==> src/rtl/logic_unit_pipe.sv <==
// logic_unit_pipe
// Two-stage registered bitwise gate unit. It uses valid/ready handshakes on both
// sides and supports eight selectable operations. It also produces result flags
// and a count of delivered results.
//
// Ports:
//   clk, rst            clock; synchronous active-high reset
//   in_valid, in_ready  input handshake (in_ready has no path from in_valid)
//   a, b, op            operands and operation select, captured on input transfer
//   out_valid, out_ready output handshake
//   y                   registered result
//   flag_zero/ones/par  flags of y: all zeros, all ones, odd parity
//   done_cnt            results delivered since reset, wraps modulo 2^CNT_W
module logic_unit_pipe #(
  parameter int WIDTH = 1,
  parameter int CNT_W = 16
) (
  input  logic             clk,
  input  logic             rst,
  input  logic             in_valid,
  output logic             in_ready,
  input  logic [WIDTH-1:0] a,
  input  logic [WIDTH-1:0] b,
  input  logic [2:0]       op,
  output logic             out_valid,
  input  logic             out_ready,
  output logic [WIDTH-1:0] y,
  output logic             flag_zero,
  output logic             flag_ones,
  output logic             flag_par,
  output logic [CNT_W-1:0] done_cnt
);

  // Bitwise operation selected by o. The results are WIDTH bits wide by
  // construction, so inverted forms carry no stray upper bits.
  function automatic logic [WIDTH-1:0] apply_op(
    input logic [2:0]       o,
    input logic [WIDTH-1:0] x,
    input logic [WIDTH-1:0] z
  );
    logic [WIDTH-1:0] r;
    case (o)
      3'b000:  r = x & z;
      3'b001:  r = x | z;
      3'b010:  r = x ^ z;
      3'b011:  r = ~(x & z);
      3'b100:  r = ~(x | z);
      3'b101:  r = ~(x ^ z);
      3'b110:  r = ~x;
      3'b111:  r = x;
      default: r = x;
    endcase
    return r;
  endfunction

  // Odd parity: 1 when an odd number of bits are set.
  function automatic logic odd_parity(input logic [WIDTH-1:0] v);
    return ^v;
  endfunction

  logic [WIDTH-1:0] s1_a;
  logic [WIDTH-1:0] s1_b;
  logic [2:0]       s1_op;
  logic             s1_valid;

  logic             s2_adv;
  logic             s1_adv;
  logic             in_xfer;
  logic             s1_move;
  logic             out_xfer;
  logic [WIDTH-1:0] res;

  // Handshake decode. It uses only registered state and out_ready, so
  // in_ready never depends on in_valid.
  always_comb begin
    s2_adv   = !out_valid || out_ready;
    s1_adv   = !s1_valid || s2_adv;
    in_ready = s1_adv;
    in_xfer  = in_valid && s1_adv;
    s1_move  = s1_valid && s2_adv;
    out_xfer = out_valid && out_ready;
    res      = apply_op(s1_op, s1_a, s1_b);
  end

  // Pipeline registers and delivery counter.
  always_ff @(posedge clk) begin
    if (rst) begin
      s1_a      <= '0;
      s1_b      <= '0;
      s1_op     <= 3'b000;
      s1_valid  <= 1'b0;
      out_valid <= 1'b0;
      y         <= '0;
      flag_zero <= 1'b0;
      flag_ones <= 1'b0;
      flag_par  <= 1'b0;
      done_cnt  <= '0;
    end else begin
      // S1 loads a new word on input transfer. Otherwise it empties when its
      // word moves on, so a move and a load in the same cycle leave no bubble.
      if (in_xfer) begin
        s1_a     <= a;
        s1_b     <= b;
        s1_op    <= op;
        s1_valid <= 1'b1;
      end else if (s1_move) begin
        s1_valid <= 1'b0;
      end

      // S2 holds while stalled. Otherwise it takes whatever S1 offers.
      if (s2_adv) begin
        out_valid <= s1_valid;
        if (s1_valid) begin
          y         <= res;
          flag_zero <= (res == {WIDTH{1'b0}});
          flag_ones <= (res == {WIDTH{1'b1}});
          flag_par  <= odd_parity(res);
        end
      end

      if (out_xfer) begin
        done_cnt <= done_cnt + {{(CNT_W-1){1'b0}}, 1'b1};
      end
    end
  end

endmodule

==> config.mk <==
export PLATFORM = asap7
export DESIGN_NAME = logic_unit_pipe
export DESIGN_NICKNAME = d
export VERILOG_FILES = /design/src/rtl/logic_unit_pipe.sv
export SDC_FILE = /design/constraint.sdc
export NUM_CORES = 1
export LEC_CHECK = 0
export BUFFER_PORTS_ARGS = -buffer_cell BUFx4_ASAP7_75t_R
export CAP_MARGIN = 20
export CORE_MARGIN = 1.5
export CORE_UTILIZATION = 53
export CORNER = BC
export CTS_CLUSTER_SIZE = 28
export DETAILED_ROUTE_END_ITERATION = 16
export PLACE_DENSITY = 0.91
export REMOVE_ABC_BUFFERS = 1
export SLEW_MARGIN = 10
export SYNTH_ARGS = -nofsm -noshare
export SYNTH_HDL_FRONTEND = slang
export SYNTH_SLANG_ARGS = --single-unit
==> constraint.sdc <==
# times in ps, capacitances in fF
create_clock -name clk -period 302 [get_ports clk]
set_clock_uncertainty 20 [all_clocks]
set_input_delay 60.4 -clock clk [delete_from_list [all_inputs] [get_ports clk]]
set_output_delay 60.4 -clock clk [all_outputs]
set_load 5 [all_outputs]
==> asap7_excerpts/config.mk <==
# Some lines of asap7/config.mk
# The design's config.mk overrides what is set with ?=.
export DONT_USE_CELLS          = *x1p*_ASAP7* *xp*_ASAP7*
export DONT_USE_CELLS          += SDF* ICG*
export PLACE_DENSITY ?= 0.60
export MIN_ROUTING_LAYER       ?= M2
export MIN_CLK_ROUTING_LAYER   ?= M4
export MAX_ROUTING_LAYER       ?= M7
==> asap7_excerpts/tech.lef <==
# Some lines of asap7/lef/asap7_tech_1x_201209.lef
LAYER M2
  TYPE ROUTING ;
  DIRECTION HORIZONTAL ;
  WIDTH 0.018 ;
  PITCH 0.045 0.036 ;
END M2
LAYER M3
  TYPE ROUTING ;
  DIRECTION VERTICAL ;
  PITCH 0.036 ;
  WIDTH 0.018 ;
END M3
LAYER M4
  TYPE ROUTING ;
  DIRECTION HORIZONTAL ;
  PITCH 0.048 ;
  WIDTH 0.024 ;
END M4
LAYER M5
  TYPE ROUTING ;
  DIRECTION VERTICAL ;
  PITCH 0.048 ;
  WIDTH 0.024 ;
END M5
LAYER M6
  TYPE ROUTING ;
  DIRECTION HORIZONTAL ;
  PITCH 0.064 ;
  WIDTH 0.032 ;
END M6
LAYER M7
  TYPE ROUTING ;
  DIRECTION VERTICAL ;
  PITCH 0.064 ;
  WIDTH 0.032 ;
  TYPE ROUTING ;
  DIRECTION VERTICAL ;
END M7
# Some lines of asap7/lef/asap7sc7p5t_28_R_1x_220121a.lef
SITE asap7sc7p5t
  CLASS CORE ;
  SIZE 0.054 BY 0.270 ;
END asap7sc7p5t
==> asap7_excerpts/setRC.tcl <==
# Some lines of asap7/setRC.tcl
# kohm/um and fF/um, for estimates until the routed wires are extracted.
set_layer_rc -layer M2 -resistance 4.62311E-02 -capacitance 1.84542E-01
set_layer_rc -layer M3 -resistance 3.63251E-02 -capacitance 1.53955E-01
set_layer_rc -layer M4 -resistance 2.03083E-02 -capacitance 1.89434E-01
set_layer_rc -layer M5 -resistance 1.93005E-02 -capacitance 1.71593E-01
set_layer_rc -layer M6 -resistance 1.18619E-02 -capacitance 1.76146E-01
set_layer_rc -layer M7 -resistance 1.25311E-02 -capacitance 1.47030E-01
set_wire_rc -signal -resistance 3.23151E-02 -capacitance 1.73323E-01
set_wire_rc -clock -resistance 5.13971E-02 -capacitance 1.44549E-01
==> asap7_excerpts/cells.lib <==
/* An excerpt, not the whole library; the values are those that the flow read. It holds, for a
   selection of cell families, the type with the most instances after synthesis (run 1). It also
   covers part of the worst setup path after layout (run 1). Delay tables are given for some arcs of
   that path, cut to the rows and columns near its slews and loads. Units and nominal conditions,
   the same in each file, are given once. Everything else is left out. */
/* asap7/lib/NLDM/asap7sc7p5t_INVBUF_RVT_FF_nldm_220122.lib.gz */
library (asap7sc7p5t_INVBUF_RVT_FF_nldm_211120) {
  delay_model : table_lookup;
  capacitive_load_unit (1,ff);
  leakage_power_unit : "1pW";
  time_unit : "1ps";
  voltage_unit : "1V";
  nom_temperature : 0;
  nom_voltage : 0.77;
  operating_conditions (PVT_0P77V_0C) {
    process : 1;
    temperature : 0;
    voltage : 0.77;
  }
  cell (BUFx2_ASAP7_75t_R) {
    area : 0.0729;
    leakage_power () {
      value : 86.9786;
    }
    pin (Y) {
      direction : output;
      function : "A";
    }
    pin (A) {
      direction : input;
      capacitance : 0.577042;
      rise_capacitance : 0.577042;
      fall_capacitance : 0.576706;
    }
  }
  cell (INVx1_ASAP7_75t_R) {
    area : 0.04374;
    leakage_power () {
      value : 32.6162;
    }
    pin (Y) {
      direction : output;
      function : "!A";
    }
    pin (A) {
      direction : input;
      capacitance : 0.683716;
      rise_capacitance : 0.683678;
      fall_capacitance : 0.683716;
    }
  }
}
/* asap7/lib/NLDM/asap7sc7p5t_OA_RVT_FF_nldm_211120.lib.gz */
library (asap7sc7p5t_OA_RVT_FF_nldm_211120) {
  lu_table_template (delay_template_7x7_x1) {
    variable_1 : input_net_transition;
    variable_2 : total_output_net_capacitance;
  }
  cell (OAI21x1_ASAP7_75t_R) {
    area : 0.11664;
    pin (Y) {
      direction : output;
      function : "(!A1 * !A2) + (!B)";
      timing () {
        related_pin : "A2";
        timing_sense : negative_unate;
        timing_type : combinational;
        cell_rise (delay_template_7x7_x1) {
          index_1 ("20, 40, 80");
          index_2 ("0.72, 1.44");
          values ( \
            "10.6223, 12.7978", \
            "13.2696, 15.9262", \
            "17.2274, 20.5181" \
          );
        }
      }
    }
    pin (A1) {
      direction : input;
      capacitance : 1.23921;
      rise_capacitance : 1.23921;
      fall_capacitance : 1.22492;
    }
    pin (A2) {
      direction : input;
      capacitance : 1.07892;
      rise_capacitance : 1.07761;
      fall_capacitance : 1.07892;
    }
    pin (B) {
      direction : input;
      capacitance : 1.37889;
      rise_capacitance : 1.37827;
      fall_capacitance : 1.37889;
    }
  }
}
/* asap7/lib/NLDM/asap7sc7p5t_SIMPLE_RVT_FF_nldm_211120.lib.gz */
library (asap7sc7p5t_SIMPLE_RVT_FF_nldm_250407) {
  lu_table_template (delay_template_7x7) {
    variable_1 : input_net_transition;
    variable_2 : total_output_net_capacitance;
  }
  cell (AND3x1_ASAP7_75t_R) {
    area : 0.08748;
    cell_leakage_power : 64.4823;
    leakage_power () {
      value : 64.4823;
    }
    pin (Y) {
      direction : output;
      function : "(A * B * C)";
    }
    pin (A) {
      direction : input;
      capacitance : 0.653322;
      rise_capacitance : 0.652422;
      fall_capacitance : 0.653322;
    }
    pin (B) {
      direction : input;
      capacitance : 0.612447;
      rise_capacitance : 0.612447;
      fall_capacitance : 0.601276;
    }
    pin (C) {
      direction : input;
      capacitance : 0.645417;
      rise_capacitance : 0.645417;
      fall_capacitance : 0.633478;
    }
  }
  cell (AND3x2_ASAP7_75t_R) {
    area : 0.10206;
    pin (Y) {
      direction : output;
      function : "(A * B * C)";
      timing () {
        related_pin : "C";
        timing_sense : positive_unate;
        timing_type : combinational;
        cell_rise (delay_template_7x7) {
          index_1 ("5, 10, 20, 40");
          index_2 ("1.44, 2.88");
          values ( \
            "20.8595, 23.7911", \
            "21.5565, 24.4839", \
            "22.8341, 25.763", \
            "24.8464, 27.8319" \
          );
        }
      }
    }
    pin (A) {
      direction : input;
      capacitance : 0.654126;
      rise_capacitance : 0.653265;
      fall_capacitance : 0.654126;
    }
    pin (B) {
      direction : input;
      capacitance : 0.612335;
      rise_capacitance : 0.612335;
      fall_capacitance : 0.60135;
    }
    pin (C) {
      direction : input;
      capacitance : 0.645518;
      rise_capacitance : 0.645518;
      fall_capacitance : 0.633676;
    }
  }
  cell (NAND2x1_ASAP7_75t_R) {
    area : 0.08748;
    cell_leakage_power : 73.0228;
    leakage_power () {
      value : 73.0228;
    }
    pin (Y) {
      direction : output;
      function : "(!A) + (!B)";
    }
    pin (A) {
      direction : input;
      capacitance : 1.07898;
      rise_capacitance : 1.07898;
      fall_capacitance : 1.04531;
    }
    pin (B) {
      direction : input;
      capacitance : 1.08055;
      rise_capacitance : 1.07894;
      fall_capacitance : 1.08055;
    }
  }
  cell (OR4x1_ASAP7_75t_R) {
    area : 0.10206;
    pin (Y) {
      direction : output;
      function : "(A) + (B) + (C) + (D)";
      timing () {
        related_pin : "B";
        timing_sense : positive_unate;
        timing_type : combinational;
        cell_fall (delay_template_7x7) {
          index_1 ("10, 20, 40");
          index_2 ("0.72, 1.44");
          values ( \
            "24.6858, 27.5613", \
            "26.8262, 29.6945", \
            "30.6761, 33.656" \
          );
        }
      }
    }
    pin (A) {
      direction : input;
      capacitance : 0.65693;
      rise_capacitance : 0.65693;
      fall_capacitance : 0.65538;
    }
    pin (B) {
      direction : input;
      capacitance : 0.613645;
      rise_capacitance : 0.602144;
      fall_capacitance : 0.613645;
    }
    pin (C) {
      direction : input;
      capacitance : 0.612334;
      rise_capacitance : 0.599666;
      fall_capacitance : 0.612334;
    }
    pin (D) {
      direction : input;
      capacitance : 0.630443;
      rise_capacitance : 0.61667;
      fall_capacitance : 0.630443;
    }
  }
  cell (OR4x2_ASAP7_75t_R) {
    area : 0.11664;
    pin (Y) {
      direction : output;
      function : "(A) + (B) + (C) + (D)";
      timing () {
        related_pin : "D";
        timing_sense : positive_unate;
        timing_type : combinational;
        cell_fall (delay_template_7x7) {
          index_1 ("10, 20");
          index_2 ("2.88, 5.76, 11.52, 23.04");
          values ( \
            "35.6892, 40.9294, 49.5161, 64.3388", \
            "37.1541, 42.398, 50.9912, 65.8296" \
          );
        }
      }
    }
    pin (A) {
      direction : input;
      capacitance : 0.656953;
      rise_capacitance : 0.656953;
      fall_capacitance : 0.655805;
    }
    pin (B) {
      direction : input;
      capacitance : 0.61397;
      rise_capacitance : 0.602273;
      fall_capacitance : 0.61397;
    }
    pin (C) {
      direction : input;
      capacitance : 0.611683;
      rise_capacitance : 0.599487;
      fall_capacitance : 0.611683;
    }
    pin (D) {
      direction : input;
      capacitance : 0.629715;
      rise_capacitance : 0.616013;
      fall_capacitance : 0.629715;
    }
  }
}
/* asap7/lib/NLDM/asap7sc7p5t_SEQ_RVT_FF_nldm_220123.lib */
library (asap7sc7p5t_SEQ_RVT_FF_nldm_220123) {
  lu_table_template (delay_template_7x7) {
    variable_1 : input_net_transition;
    variable_2 : total_output_net_capacitance;
  }
  cell (DFFHQNx1_ASAP7_75t_R) {
    area : 0.2916;
    leakage_power () {
      value : 150.698;
    }
    pin (QN) {
      direction : output;
      function : "IQN";
      timing () {
        related_pin : "CLK";
        timing_sense : non_unate;
        timing_type : rising_edge;
        cell_fall (delay_template_7x7) {
          index_1 ("10, 20, 40");
          index_2 ("1.44, 2.88, 5.76");
          values ( \
            "37.3171, 43.095, 51.954", \
            "40.0331, 45.8049, 54.6668", \
            "43.9543, 49.7248, 58.5865" \
          );
        }
      }
    }
    pin (CLK) {
      direction : input;
      capacitance : 0.52201;
      rise_capacitance : 0.517449;
      fall_capacitance : 0.52201;
    }
    pin (D) {
      direction : input;
      capacitance : 0.62135;
      rise_capacitance : 0.62135;
      fall_capacitance : 0.619256;
    }
    ff (IQN,IQNN) {
      clocked_on : "CLK";
      next_state : "!D";
    }
  }
}
== Word-level counts from Yosys, hierarchy flattened ==
Index checks and enable logic that the tools add are counted.
Word-level totals
  register bits after elaboration: 25
  input port bits: 9
  output and inout port bits: 22
Cells by class
  $add $sub $neg: 1
  equality and inequality tests: 7
  multiplexer cells: 3
  bitwise gates (word level): 8
  reductions and logical operators: 10
Operator list (count)
  adder 16 x 1 -> 16 bit (second input constant): 1
  equality test 3 bit (second input constant): 4
  one-hot mux 1 bit (8 select lines): 1
  equality test 3 x 2 -> 1 bit (second input constant): 2
  NOT 1 bit: 5
  equality test 3 x 1 -> 1 bit (second input constant): 1
  logical AND 1 bit: 3
  logical NOT 3 bit: 1
  logical NOT 1 bit: 2
  logical OR 1 bit: 2
  two-way mux 1 bit: 2
  AND reduction 2 bit: 1
  nonzero test 2 bit: 1
  AND 1 bit: 1
  bitwise OR 1 bit: 1
  XOR 1 bit: 1

== Longest topological paths before layout ==
Gate-level depths: netlist (run 1).
  depth in word-level cells: 5
  mapped depth: 6
  gate-level depth less buffers: 5

== Worst setup path before layout (run 1) ==
No wires, ideal clock.
  path type: reg-to-reg
  from: reg done_cnt[2]
  to: reg done_cnt[15]
  setup time: 15.2 ps
  arrival time: 187.1 ps
  slack: 79.7 ps
  stages on the path, launching flop included: 6
  buffers on the path: 0
  cells stage by stage: DFFHQNx1 > OR4x1 > OR4x2 > OR5x2 > OAI21x1 > AND3x2
On the way
  cells in the longest elaborated chain, start to end: 1
Ends and longest elaborated chain
  from (decl): line 31  | output logic [CNT_W-1:0] done_cnt
  from (signal assigned): line 122  | done_cnt <= done_cnt + {{(CNT_W-1){1'b0}}, 1'b1};
  adder 16 x 1 -> 16 bit: line 122
Every way passes these cells.
A chain may end at the register's enable or synchronous reset.

== Worst setup path in the final report (run 1) ==
Same ends and word-level chain as after synthesis.

== Cells and area after synthesis (run 1), for the excerpt's cell types ==
Instances and area
  DFFHQNx1: count 25, area 7.290 um^2
  INVx1: count 24, area 1.050 um^2
  AND3x1: count 10, area 0.875 um^2
  NAND2x1: count 9, area 0.787 um^2
  BUFx2: count 8, area 0.583 um^2
  OAI21x1: count 7, area 0.816 um^2
  OR4x2: count 2, area 0.233 um^2
  OR4x1: count 2, area 0.204 um^2
  AND3x2: count 1, area 0.102 um^2
  types not in the excerpt (15): count 46, area 5.118 um^2
  total: count 134, area 17.059 um^2

== Worst setup path after layout (run 1), arc by arc ==
Extracted parasitics: loads include the wires, and delays are computed at the effective capacitance, not at the whole load.
Launch
  path type: reg-to-reg
  launch clock arrival: 35.6 ps
Arc by arc
  DFFHQNx1: pins CLK to QN, edges rise to fall, wire delay to the input 0.0 ps, slew at the input 29.5 ps, fanout 4, load capacitance 3.71 fF, cell delay 50.1 ps, output arrival 85.7 ps
  OR4x1: pins B to Y, edges fall to fall, wire delay to the input 0.3 ps, slew at the input 29.7 ps, fanout 1, load capacitance 0.79 fF, cell delay 29.0 ps, output arrival 115.0 ps
  OR4x2: pins D to Y, edges fall to fall, wire delay to the input 0.1 ps, slew at the input 10.5 ps, fanout 8, load capacitance 6.02 fF, cell delay 41.1 ps, output arrival 156.1 ps
  OR5x2: pins C to Y, edges fall to fall, wire delay to the input 0.7 ps, slew at the input 25.0 ps, fanout 5, load capacitance 4.94 fF, cell delay 48.2 ps, output arrival 205.0 ps
  OAI21x1: pins A2 to Y, edges fall to rise, wire delay to the input 0.1 ps, slew at the input 24.4 ps, fanout 1, load capacitance 0.91 fF, cell delay 11.8 ps, output arrival 216.9 ps
  AND3x2: pins C to Y, edges rise to rise, wire delay to the input 0.1 ps, slew at the input 17.8 ps, fanout 1, load capacitance 0.76 fF, cell delay 21.2 ps, output arrival 238.2 ps
End of the path
  arrival time: 238.2 ps
  data required time: 312.0 ps
  slack: 73.7 ps

==> results of run 1 <==
-- per-stage QoR --
stage / util, % / cell area [um^2]
after floorplan: - / 16.5
after global placement: 68.3 / 20.7
after detailed placement: 68.3 / 20.7
after CTS: 69.2 / 21.0
after global routing: 69.2 / 21.0
final: 69.2 / 21.0
-- flip-flops by register name, indices dropped and copies added, names as in the netlist --
name	flops
done_cnt	16
s1_op	3
flag_par	1
flag_zero	1
out_valid	1
s1_a	1
s1_b	1
s1_valid	1
-- layer usage --
metal  GRT usage, %  part of all wire (%)  up-vias
M7                0                     0        -
M6                0                     0        0
M5             3.25                   8.1        0
M4             1.12                   5.5       24
M3             8.92                    47       46
M2             9.10                    38      604
M1                -                     -      490
-- path summary, 6_finish.rpt --
check        slack (ps)            to  cells past startpoint        start
max                  74  done_cnt[15]                      5  done_cnt[2]
max reg2reg          74  done_cnt[15]                      5  done_cnt[2]
min reg2reg          21     flag_zero                      1    flag_zero
min                  13      s1_valid                      2          rst
-- power by group through the flow --
stage / combinational [mW] / clock, mW / sequential, mW
2_1_floorplan: 0.0181 / 0 / 0.137
3_3_place_gp: 0.0266 / 0 / 0.137
3_5_place_dp: 0.0270 / 0 / 0.137
4_1_cts: 0.0271 / 0.0551 / 0.132
5_1_grt: 0.0280 / 0.0586 / 0.133
6_report: 0.0268 / 0.0544 / 0.132
-- cells in the mapped netlist (all sizes together), types with 3 or more instances --
| library cell | number | area [um^2] |
|---|---|---|
| AND2 | 5 | 0.437 |
| AND3 | 11 | 0.977 |
| AO21 | 3 | 0.262 |
| AOI21 | 4 | 0.467 |
| BUF | 8 | 0.583 |
| DFFHQN | 25 | 7.29 |
| INV | 24 | 1.05 |
| NAND2 | 9 | 0.787 |
| OA21 | 5 | 0.510 |
| OA211 | 6 | 0.700 |
| OAI21 | 7 | 0.816 |
| OR2 | 3 | 0.292 |
| OR3 | 8 | 0.744 |
| OR4 | 4 | 0.437 |
| XNOR2 | 5 | 0.802 |
-- cell type report --
class | instances | area, um^2 | area share (%)
clock buffers | 4 | 0.292 | 1.39
inverters | 24 | 1.05 | 5.00
multi-input cells | 77 | 8.14 | 38.8
flip-flops and latches | 25 | 7.29 | 34.7
well taps | 40 | 1.17 | 5.56
repair buffers | 30 | 3.06 | 14.6
-- critical path, delay by kind of cell, from the launching register on --
kind / cells / cell delay (ps)
AO/OA/AOI/OAI: 1 / 12
AND/OR/NAND/NOR: 4 / 139
flip-flops: 1 / 50
-- kinds of logic after synthesis --
logic type,Yosys count,synth area share (%)
AOI/OAI and AO/OA,27,18.2
xor gates and xnor gates,5,4.70
adders and majority gates,1,0.769
buffers and inverters,32,9.57
DFF,25,42.7
and+or+nand+nor,44,24.0
==> results.toml, run 1 <==
[die]
num_rows = 20
core_um2 = 30.3
floorplan.die.width_um = 8.67
initial_core_util_pct = 56.3
fp.dieH_um = 8.67
floorplan.die_area_um2 = 75.2
ios = 31

[routing]
drt-total-wl_um = 271
detail_route.first_pass.iterations = 2
ant_nets = 0
m4WireLength_um = 15
routedLengthm2_um = 103
drt_first_iter_violations = 44
detailroute.via_count = 1164
route.m3.wl_um = 128
route.detailed.drc = 0
avgViaCountPerCell = 5.82
wl_per_cell_um = 1.36

[pwr]
fraction_of_power_consumed_by_the_clock_network_pct = 25.5
power.density_cell_area_nw_per_um2 = 10200
cellLeakagePower_nw = 13.3
irDropWorstVdd_mv = 6.33
swShare_pct = 25.2
power.total_uw = 214
reported_net_switching_power_uw = 53.8
power_report.internal_total_uw = 160
power_frac_comb_pct = 12.6
seq_power_share_pct = 62.0

[clock_network]
tritoncts = "done"
ctsRootBufferMaster = "BUFx2"
worstSkewPairLatency_ps = 36
clock-sinks = 25
htreeDepth = 1
cts_inserted_buffers = 3
cts_resized = 0
clk_pin_slew_ps = 30
cts_setup_buffers = 0
clock_tree.buffer_depth = 2
hold_buffers = 0

[place]
numPlacedInstances = 196
dpl_worst_slack_ps = 56.0
buffer_ports.inserted = 30
gpl.final_weighted_congestion = 0.473
dpl.hpwl_um = 223

[synthesis]
synth_area_um2 = 17.1
synth_async_sr_flop_share_pct = 0
syn_inst = 134
synth_seq_cells = 25
synth.distinct_cells = 24
ys_seq_area_share_pct = 42.7
synthFlopType = "DFFHQNx1"
mean_instance_size_in_the_synthesized_netlist_um2 = 0.127
synth_warn = 1

[setup_path]
startpoint_type = "register"
max_stage_delay_ps = 50
critPathArrivalTime_ps = 238
cp_cell_sequence = "OR4x1 > OR4x2 > OR5x2 > OAI21x1 > AND3x2"
required_ps = 312
cp_slowest_cell = "DFFHQNx1"
criticalPathCategory = "register to register"
critical_path.max_fanout = 8
critical_path.endpoint_type = "register"

[layout]
drive_above_1_share_pct = 40.0
antenna_cells_inserted = 0
layout.cells.most_common = "BUFx4"
layout_common_cells = "30 x BUFx4, 25 x DFFHQNx1, 24 x INVx1, 10 x AND3x1, 9 x NAND2x1"
fillCellCount = 171
post_layout_nonfiller_instances = 200
final_nets = 170
area_delta_synth_final_pct = 23.1

[global_routing]
grt_overflow = 0
grt_pass1_wl_um = 469
grt_util_all_layers_pct = 4.56
grt_pass1_vias = 1110
grt_start_max_net_pins = 23

[sta]
layout_min_cycle_time_ps = 228
max_freq_mhz = 4380
final-setup-viol-count = 0
tightest_slew_ps = 110
finalWorstSetupSlack_ps = 73.7
rsz0062_at_grt = "false"
maxSlewViolCount = 0
worst_slew_margin_rel_pct = 65.7
hold_violations = 0
holdWs_ps = 13.2
total_negative_slack_for_setup_checks_ps = 0
fin_crit_sh_pct = 75.6

[run]
maxCapViolCount = 0

[hold_path]
hold_path_class = "primary input to register"

[run_status]
result_of_the_run = "completed"
Note: power is estimated with default switching activity, not from simulation.
==> inputs of run 2 (changes only) <==
--- a/config.mk
+++ b/config.mk
@@ -8,11 +8,11 @@
 export BUFFER_PORTS_ARGS = -buffer_cell BUFx4_ASAP7_75t_R
 export CAP_MARGIN = 20
 export CORE_MARGIN = 1.5
-export CORE_UTILIZATION = 53
+export CORE_UTILIZATION = 48
 export CORNER = BC
 export CTS_CLUSTER_SIZE = 28
 export DETAILED_ROUTE_END_ITERATION = 16
-export PLACE_DENSITY = 0.91
+export PLACE_DENSITY = 0.88
 export REMOVE_ABC_BUFFERS = 1
 export SLEW_MARGIN = 10
 export SYNTH_ARGS = -nofsm -noshare
==> constraint.sdc (replaced) <==
# times in ps, capacitances in fF
create_clock -name clk -period 195 [get_ports clk]
set_clock_uncertainty 20 [all_clocks]
set_input_delay 39 -clock clk [delete_from_list [all_inputs] [get_ports clk]]
set_output_delay 39 -clock clk [all_outputs]
set_load 5 [all_outputs]
==> results.toml, run 2 (same netlist as run 1, synthesis figures left out) <==
[clock_network]
htreeDepth = 1
cts_inserted_buffers = 3
tritoncts = "done"
ctsRootBufferMaster = "BUFx2"
clock-sinks = 25
clk_pin_slew_ps = 31
worstSkewPairLatency_ps = 37
clock_tree.buffer_depth = 2

[die]
num_rows = 21
floorplan.die.width_um = 8.96
core_um2 = 33.7
fp.dieH_um = 8.96
ios = 31
floorplan.die_area_um2 = 80.3
initial_core_util_pct = 50.7

[sta]
finalWorstSetupSlack_ps = -14.3
layout_min_cycle_time_ps = 209
fin_crit_sh_pct = 107
worst_slew_margin_rel_pct = 84.2
tightest_slew_ps = 50.5
total_negative_slack_for_setup_checks_ps = -80.7
max_freq_mhz = 4780
final-setup-viol-count = 9
maxSlewViolCount = 0
rsz0062_at_grt = "true"
hold_violations = 0

[global_routing]
grt_pass1_vias = 1267
grt_start_max_net_pins = 23
grt_overflow = 0
grt_util_all_layers_pct = 5.17
grt_pass1_wl_um = 546

[layout]
registers.top_by_ff_count = "done_cnt"
area_delta_synth_final_pct = 35.8
drive_above_1_share_pct = 48.1
antenna_cells_inserted = 0
layout.cells.most_common = "BUFx4"
layout_common_cells = "28 x BUFx4, 25 x DFFHQNx1, 24 x INVx1, 20 x BUFx3, 10 x AND3x1"
final_nets = 193
biggestRegsByFlops = "done_cnt (16), s1_op (3)"
largest_register_ffs = 16
post_layout_nonfiller_instances = 225
post-route-util_pct = 68.8

[routing]
ant_nets = 0
wl_per_cell_um = 1.45
detail_route.first_pass.iterations = 2
drt_first_iter_violations = 35
detailroute.via_count = 1304
avgViaCountPerCell = 5.80
drt-total-wl_um = 327
route.detailed.drc = 0

[pwr]
power_report.internal_total_uw = 252
fraction_of_power_consumed_by_the_clock_network_pct = 25.2
reported_net_switching_power_uw = 85.9
power_frac_comb_pct = 14.4
swShare_pct = 25.4
cellLeakagePower_nw = 16.5
power.density_cell_area_nw_per_um2 = 14600
power.total_uw = 338
seq_power_share_pct = 60.4
irDropWorstVdd_mv = 5.18

[run_status]
result_of_the_run = "finished with violations"
violations = "setup timing"

[place]
dpl.hpwl_um = 266
gpl.final_weighted_congestion = 0.460
buffer_ports.inserted = 30
numPlacedInstances = 215

[setup_path]
startpoint_type = "register"
critical_path.endpoint_type = "register"
required_ps = 206
criticalPathCategory = "register to register"
critPathArrivalTime_ps = 220
critical_path.max_fanout = 6

[hold_path]
hold_path_class = "primary input to register"

[run]
maxCapViolCount = 0
-- run 2: cell types whose count changed in the layout (fill, tap and decap cells not counted) --
cell	delta
BUFx3	+20
BUFx2	+2
BUFx4	-2
BUFx6f	+2
BUFx4f	+1
OR3x1	-1
OR3x2	+1
-- run 2: final timing paths --
| path | startpoint | endpoint | slack [ps] | depth (start not counted) |
|---|---|---|---|---|
| setup / recovery | done_cnt[3] | done_cnt[15] | -14 | 5 |
| hold / removal | rst | flag_zero | 4 | 3 |
| setup reg to reg | done_cnt[3] | done_cnt[15] | -14 | 5 |
| hold reg to reg | flag_zero | flag_zero | 22 | 1 |
-- run 2: layout make-up --
type                       instances  area (um^2)
tap                               42         1.22
multi-input combinational         77         8.15
fill                             178         10.5
inverter                          24         1.05
sequential                        25         7.29
clock buffer                       4        0.292
timing repair buffer              53         5.16
-- run 2: through the flow --
stage / cell area (um^2) / worst slack [ps] / hold WS [ps]
6_report: 23.2 / -14.3 / 4.21
2_1_floorplan: 16.5 / -27.5 / 13.7
4_1_cts: 23.2 / -14.5 / 4.29
3_3_place_gp: 22.3 / -25.8 / 20.3
5_1_grt: 23.2 / -16.9 / 4.04
3_5_place_dp: 22.3 / -29.6 / 21.2
-- run 2: repair_timing --
item / 4_1_cts / 5_1_grt
hold buffers: 2 / 0
gates resized for setup: 3 / 1
pin swaps: 8 / 3
setup buffers: 4 / 0
hold endpoints to repair: 3 / 0
setup endpoints to repair: 11 / 11
-- run 2: worst max-delay path: stages, from the launching register on --
cell      delay (ps)
DFFHQNx1          44
OR4x1             25
OR4x2             38
OR5x2             44
OAI21x1           11
AND3x2            21
-- run 2: power groups by stage --
| stage | clock (mW) | sequential, mW | combinational (mW) |
|---|---|---|---|
| 2_1_floorplan | 0 | 0.212 | 0.0281 |
| 3_3_place_gp | 0 | 0.212 | 0.0467 |
| 3_5_place_dp | 0 | 0.212 | 0.0472 |
| 4_1_cts | 0.0863 | 0.204 | 0.0488 |
| 5_1_grt | 0.0908 | 0.205 | 0.0506 |
| 6_report | 0.0851 | 0.204 | 0.0487 |
-- run 2: per-layer routing --
metal  part of all wire [%]  vias to the layer above  track usage [%]  routed length, um
M7                        0                        -                0                  0
M6                        0                        0                0                  0
M5                      5.8                        0             2.22                 19
M4                      6.4                       22             1.25                 21
M3                       50                       66             11.4                163
M2                       37                      680             10.2                122
M1                        -                      536                -                  -
==> inputs of run 3 (changes only) <==
--- a/config.mk
+++ b/config.mk
@@ -10,10 +10,12 @@
 export CORE_MARGIN = 1.5
 export CORE_UTILIZATION = 48
 export CORNER = BC
+export CTS_BUF_LIST = BUFx16f_ASAP7_75t_R
 export CTS_CLUSTER_SIZE = 28
 export DETAILED_ROUTE_END_ITERATION = 16
 export PLACE_DENSITY = 0.88
 export REMOVE_ABC_BUFFERS = 1
+export SETUP_SLACK_MARGIN = 40.0
 export SLEW_MARGIN = 10
 export SYNTH_ARGS = -nofsm -noshare
 export SYNTH_HDL_FRONTEND = slang
==> results.toml, run 3 (same netlist as run 1, synthesis figures left out) <==
[global_routing]
grt_pass1_vias = 1525
grt_util_all_layers_pct = 7.60
grt_pass1_wl_um = 760
grt_overflow = 0
grt_start_max_net_pins = 23

[place]
post_dp_cell_area_um2 = 22.3
buffer_ports.inserted = 30
gpl.final_weighted_congestion = 0.460
dpl.hpwl_um = 266
numPlacedInstances = 215

[routing]
avgViaCountPerCell = 6.55
ant_nets = 0
m4WireLength_um = 53
route.m3.wl_um = 318
drt_first_iter_violations = 16
detailroute.via_count = 1722
detail_route.first_pass.iterations = 3
route.detailed.drc = 0
wl_per_cell_um = 2.24
drt-total-wl_um = 590
routedLengthm2_um = 189

[sta]
finalWorstSetupSlack_ps = -12.8
hold_violations = 0
tightest_slew_ps = 46.0
total_negative_slack_for_setup_checks_ps = -86.1
final-setup-viol-count = 10
layout_min_cycle_time_ps = 208
max_freq_mhz = 4810
fin_crit_sh_pct = 107
rsz0062_at_grt = "true"
worst_slew_margin_rel_pct = 85.6
maxSlewViolCount = 0

[clock_network]
clock_tree.buffer_depth = 2
tritoncts = "done"
ctsRootBufferMaster = "BUFx16f"
htreeDepth = 1
cts_inserted_buffers = 3
worstSkewPairLatency_ps = 30
clock-sinks = 25
clk_pin_slew_ps = 11
hold_buffers = 0

[setup_path]
required_ps = 195
rrSetupSlack_ps = -13
worst_r2r_startpoint = "done_cnt[3]"
criticalPathCategory = "register to register"
worst_r2r_path_depth = 5
critPathArrivalTime_ps = 208
critical_path.endpoint_type = "register"
reg2reg_to = "done_cnt[15]"
critical_path.max_fanout = 6
startpoint_type = "register"

[layout]
registers.top_by_ff_count = "done_cnt"
area_delta_synth_final_pct = 71.3
largest_register_ffs = 16
layout.cells.most_common = "BUFx3"
post_layout_nonfiller_instances = 263
biggestRegsByFlops = "done_cnt (16), s1_op (3)"
layout_common_cells = "49 x BUFx3, 31 x BUFx6f, 21 x DFFHQNx1, 12 x INVx1, 10 x AND3x1"
final_cell_area_um2 = 29.2
final_nets = 231
antenna_cells_inserted = 0
drive_above_1_share_pct = 65.2

[run_status]
violations = "setup timing"
result_of_the_run = "finished with violations"

[hold_path]
startpoint_of_the_most_critical_hold_path = "rst"
holdPathEnd = "s1_valid"
hold_path_class = "primary input to register"
min_delay_path_depth = 2

[die]
ios = 31
floorplan.die.width_um = 8.96
num_rows = 21
core_um2 = 33.7
fp.dieH_um = 8.96
floorplan.die_area_um2 = 80.3
initial_core_util_pct = 50.7

[pwr]
power.total_uw = 491
power.density_cell_area_nw_per_um2 = 16800
irDropWorstVdd_mv = 7.94
cellLeakagePower_nw = 26.6

[run]
maxCapViolCount = 0
## run 3: cell type report
type / count / area (um^2)
repair buffers: 91 / 9.93
clock buffers: 3 / 0.962
well taps: 42 / 1.22
flip-flops and latches: 25 / 7.35
inverters: 24 / 1.39
fillers: 108 / 4.46
clock inverters: 1 / 0.0437
multi-input cells: 77 / 8.33
## run 3: timing repair
action | 4_1_cts | 5_1_grt
setup buffers | 35 | 8
gates cloned | 1 | 0
resized for setup | 70 | 15
pin swaps | 10 | 17
setup endpoints to repair | 43 | 43
## run 3: worst max path at each step
stage / endpoint / slack (ps) / startpoint / cells past startpoint
after detailed placement: done_cnt[14] / -30 / done_cnt[1] / 6
after global routing: done_cnt[7] / -16 / done_cnt[3] / 5
after CTS: done_cnt[14] / -13 / done_cnt[4] / 6
final: done_cnt[15] / -13 / done_cnt[3] / 5
after floorplan: done_cnt[15] / -28 / done_cnt[2] / 5
after global placement: done_cnt[14] / -26 / done_cnt[1] / 6
## run 3: power by group
| part | switching (mW) | leakage [nW] | internal, mW |
|---|---|---|---|
| Combinational | 0.0293 | 21.4 | 0.0358 |
| Sequential | 0.00653 | 4.26 | 0.200 |
| Clock | 0.0767 | 0.995 | 0.142 |
| Total | 0.113 | 26.6 | 0.378 |
## run 3: routing by layer
layer  GRT usage [%]  part of all wire, %
M6                 0                    0
M3              17.2                   54
M4              1.35                  9.0
M2              15.0                   32
M7                 0                    0
M5              3.14                  4.9
## run 3: per-stage QoR
step | worst slack (ps) | util (%) | hold slack, ps
2_1_floorplan | -27.5 | - | 13.7
3_3_place_gp | -25.8 | 66.2 | 20.3
3_5_place_dp | -29.6 | 66.2 | 21.2
4_1_cts | -12.6 | 83.0 | 2.73
5_1_grt | -15.6 | 86.8 | 3.32
6_report | -12.8 | 86.8 | 2.63
## run 3: critical path, stage by stage (launching register included)
cell	delay (ps)
DFFHQNx1	38
OR4x1	27
OR4x2	40
OR5x2	43
OAI21x1	11
AND3x2	21
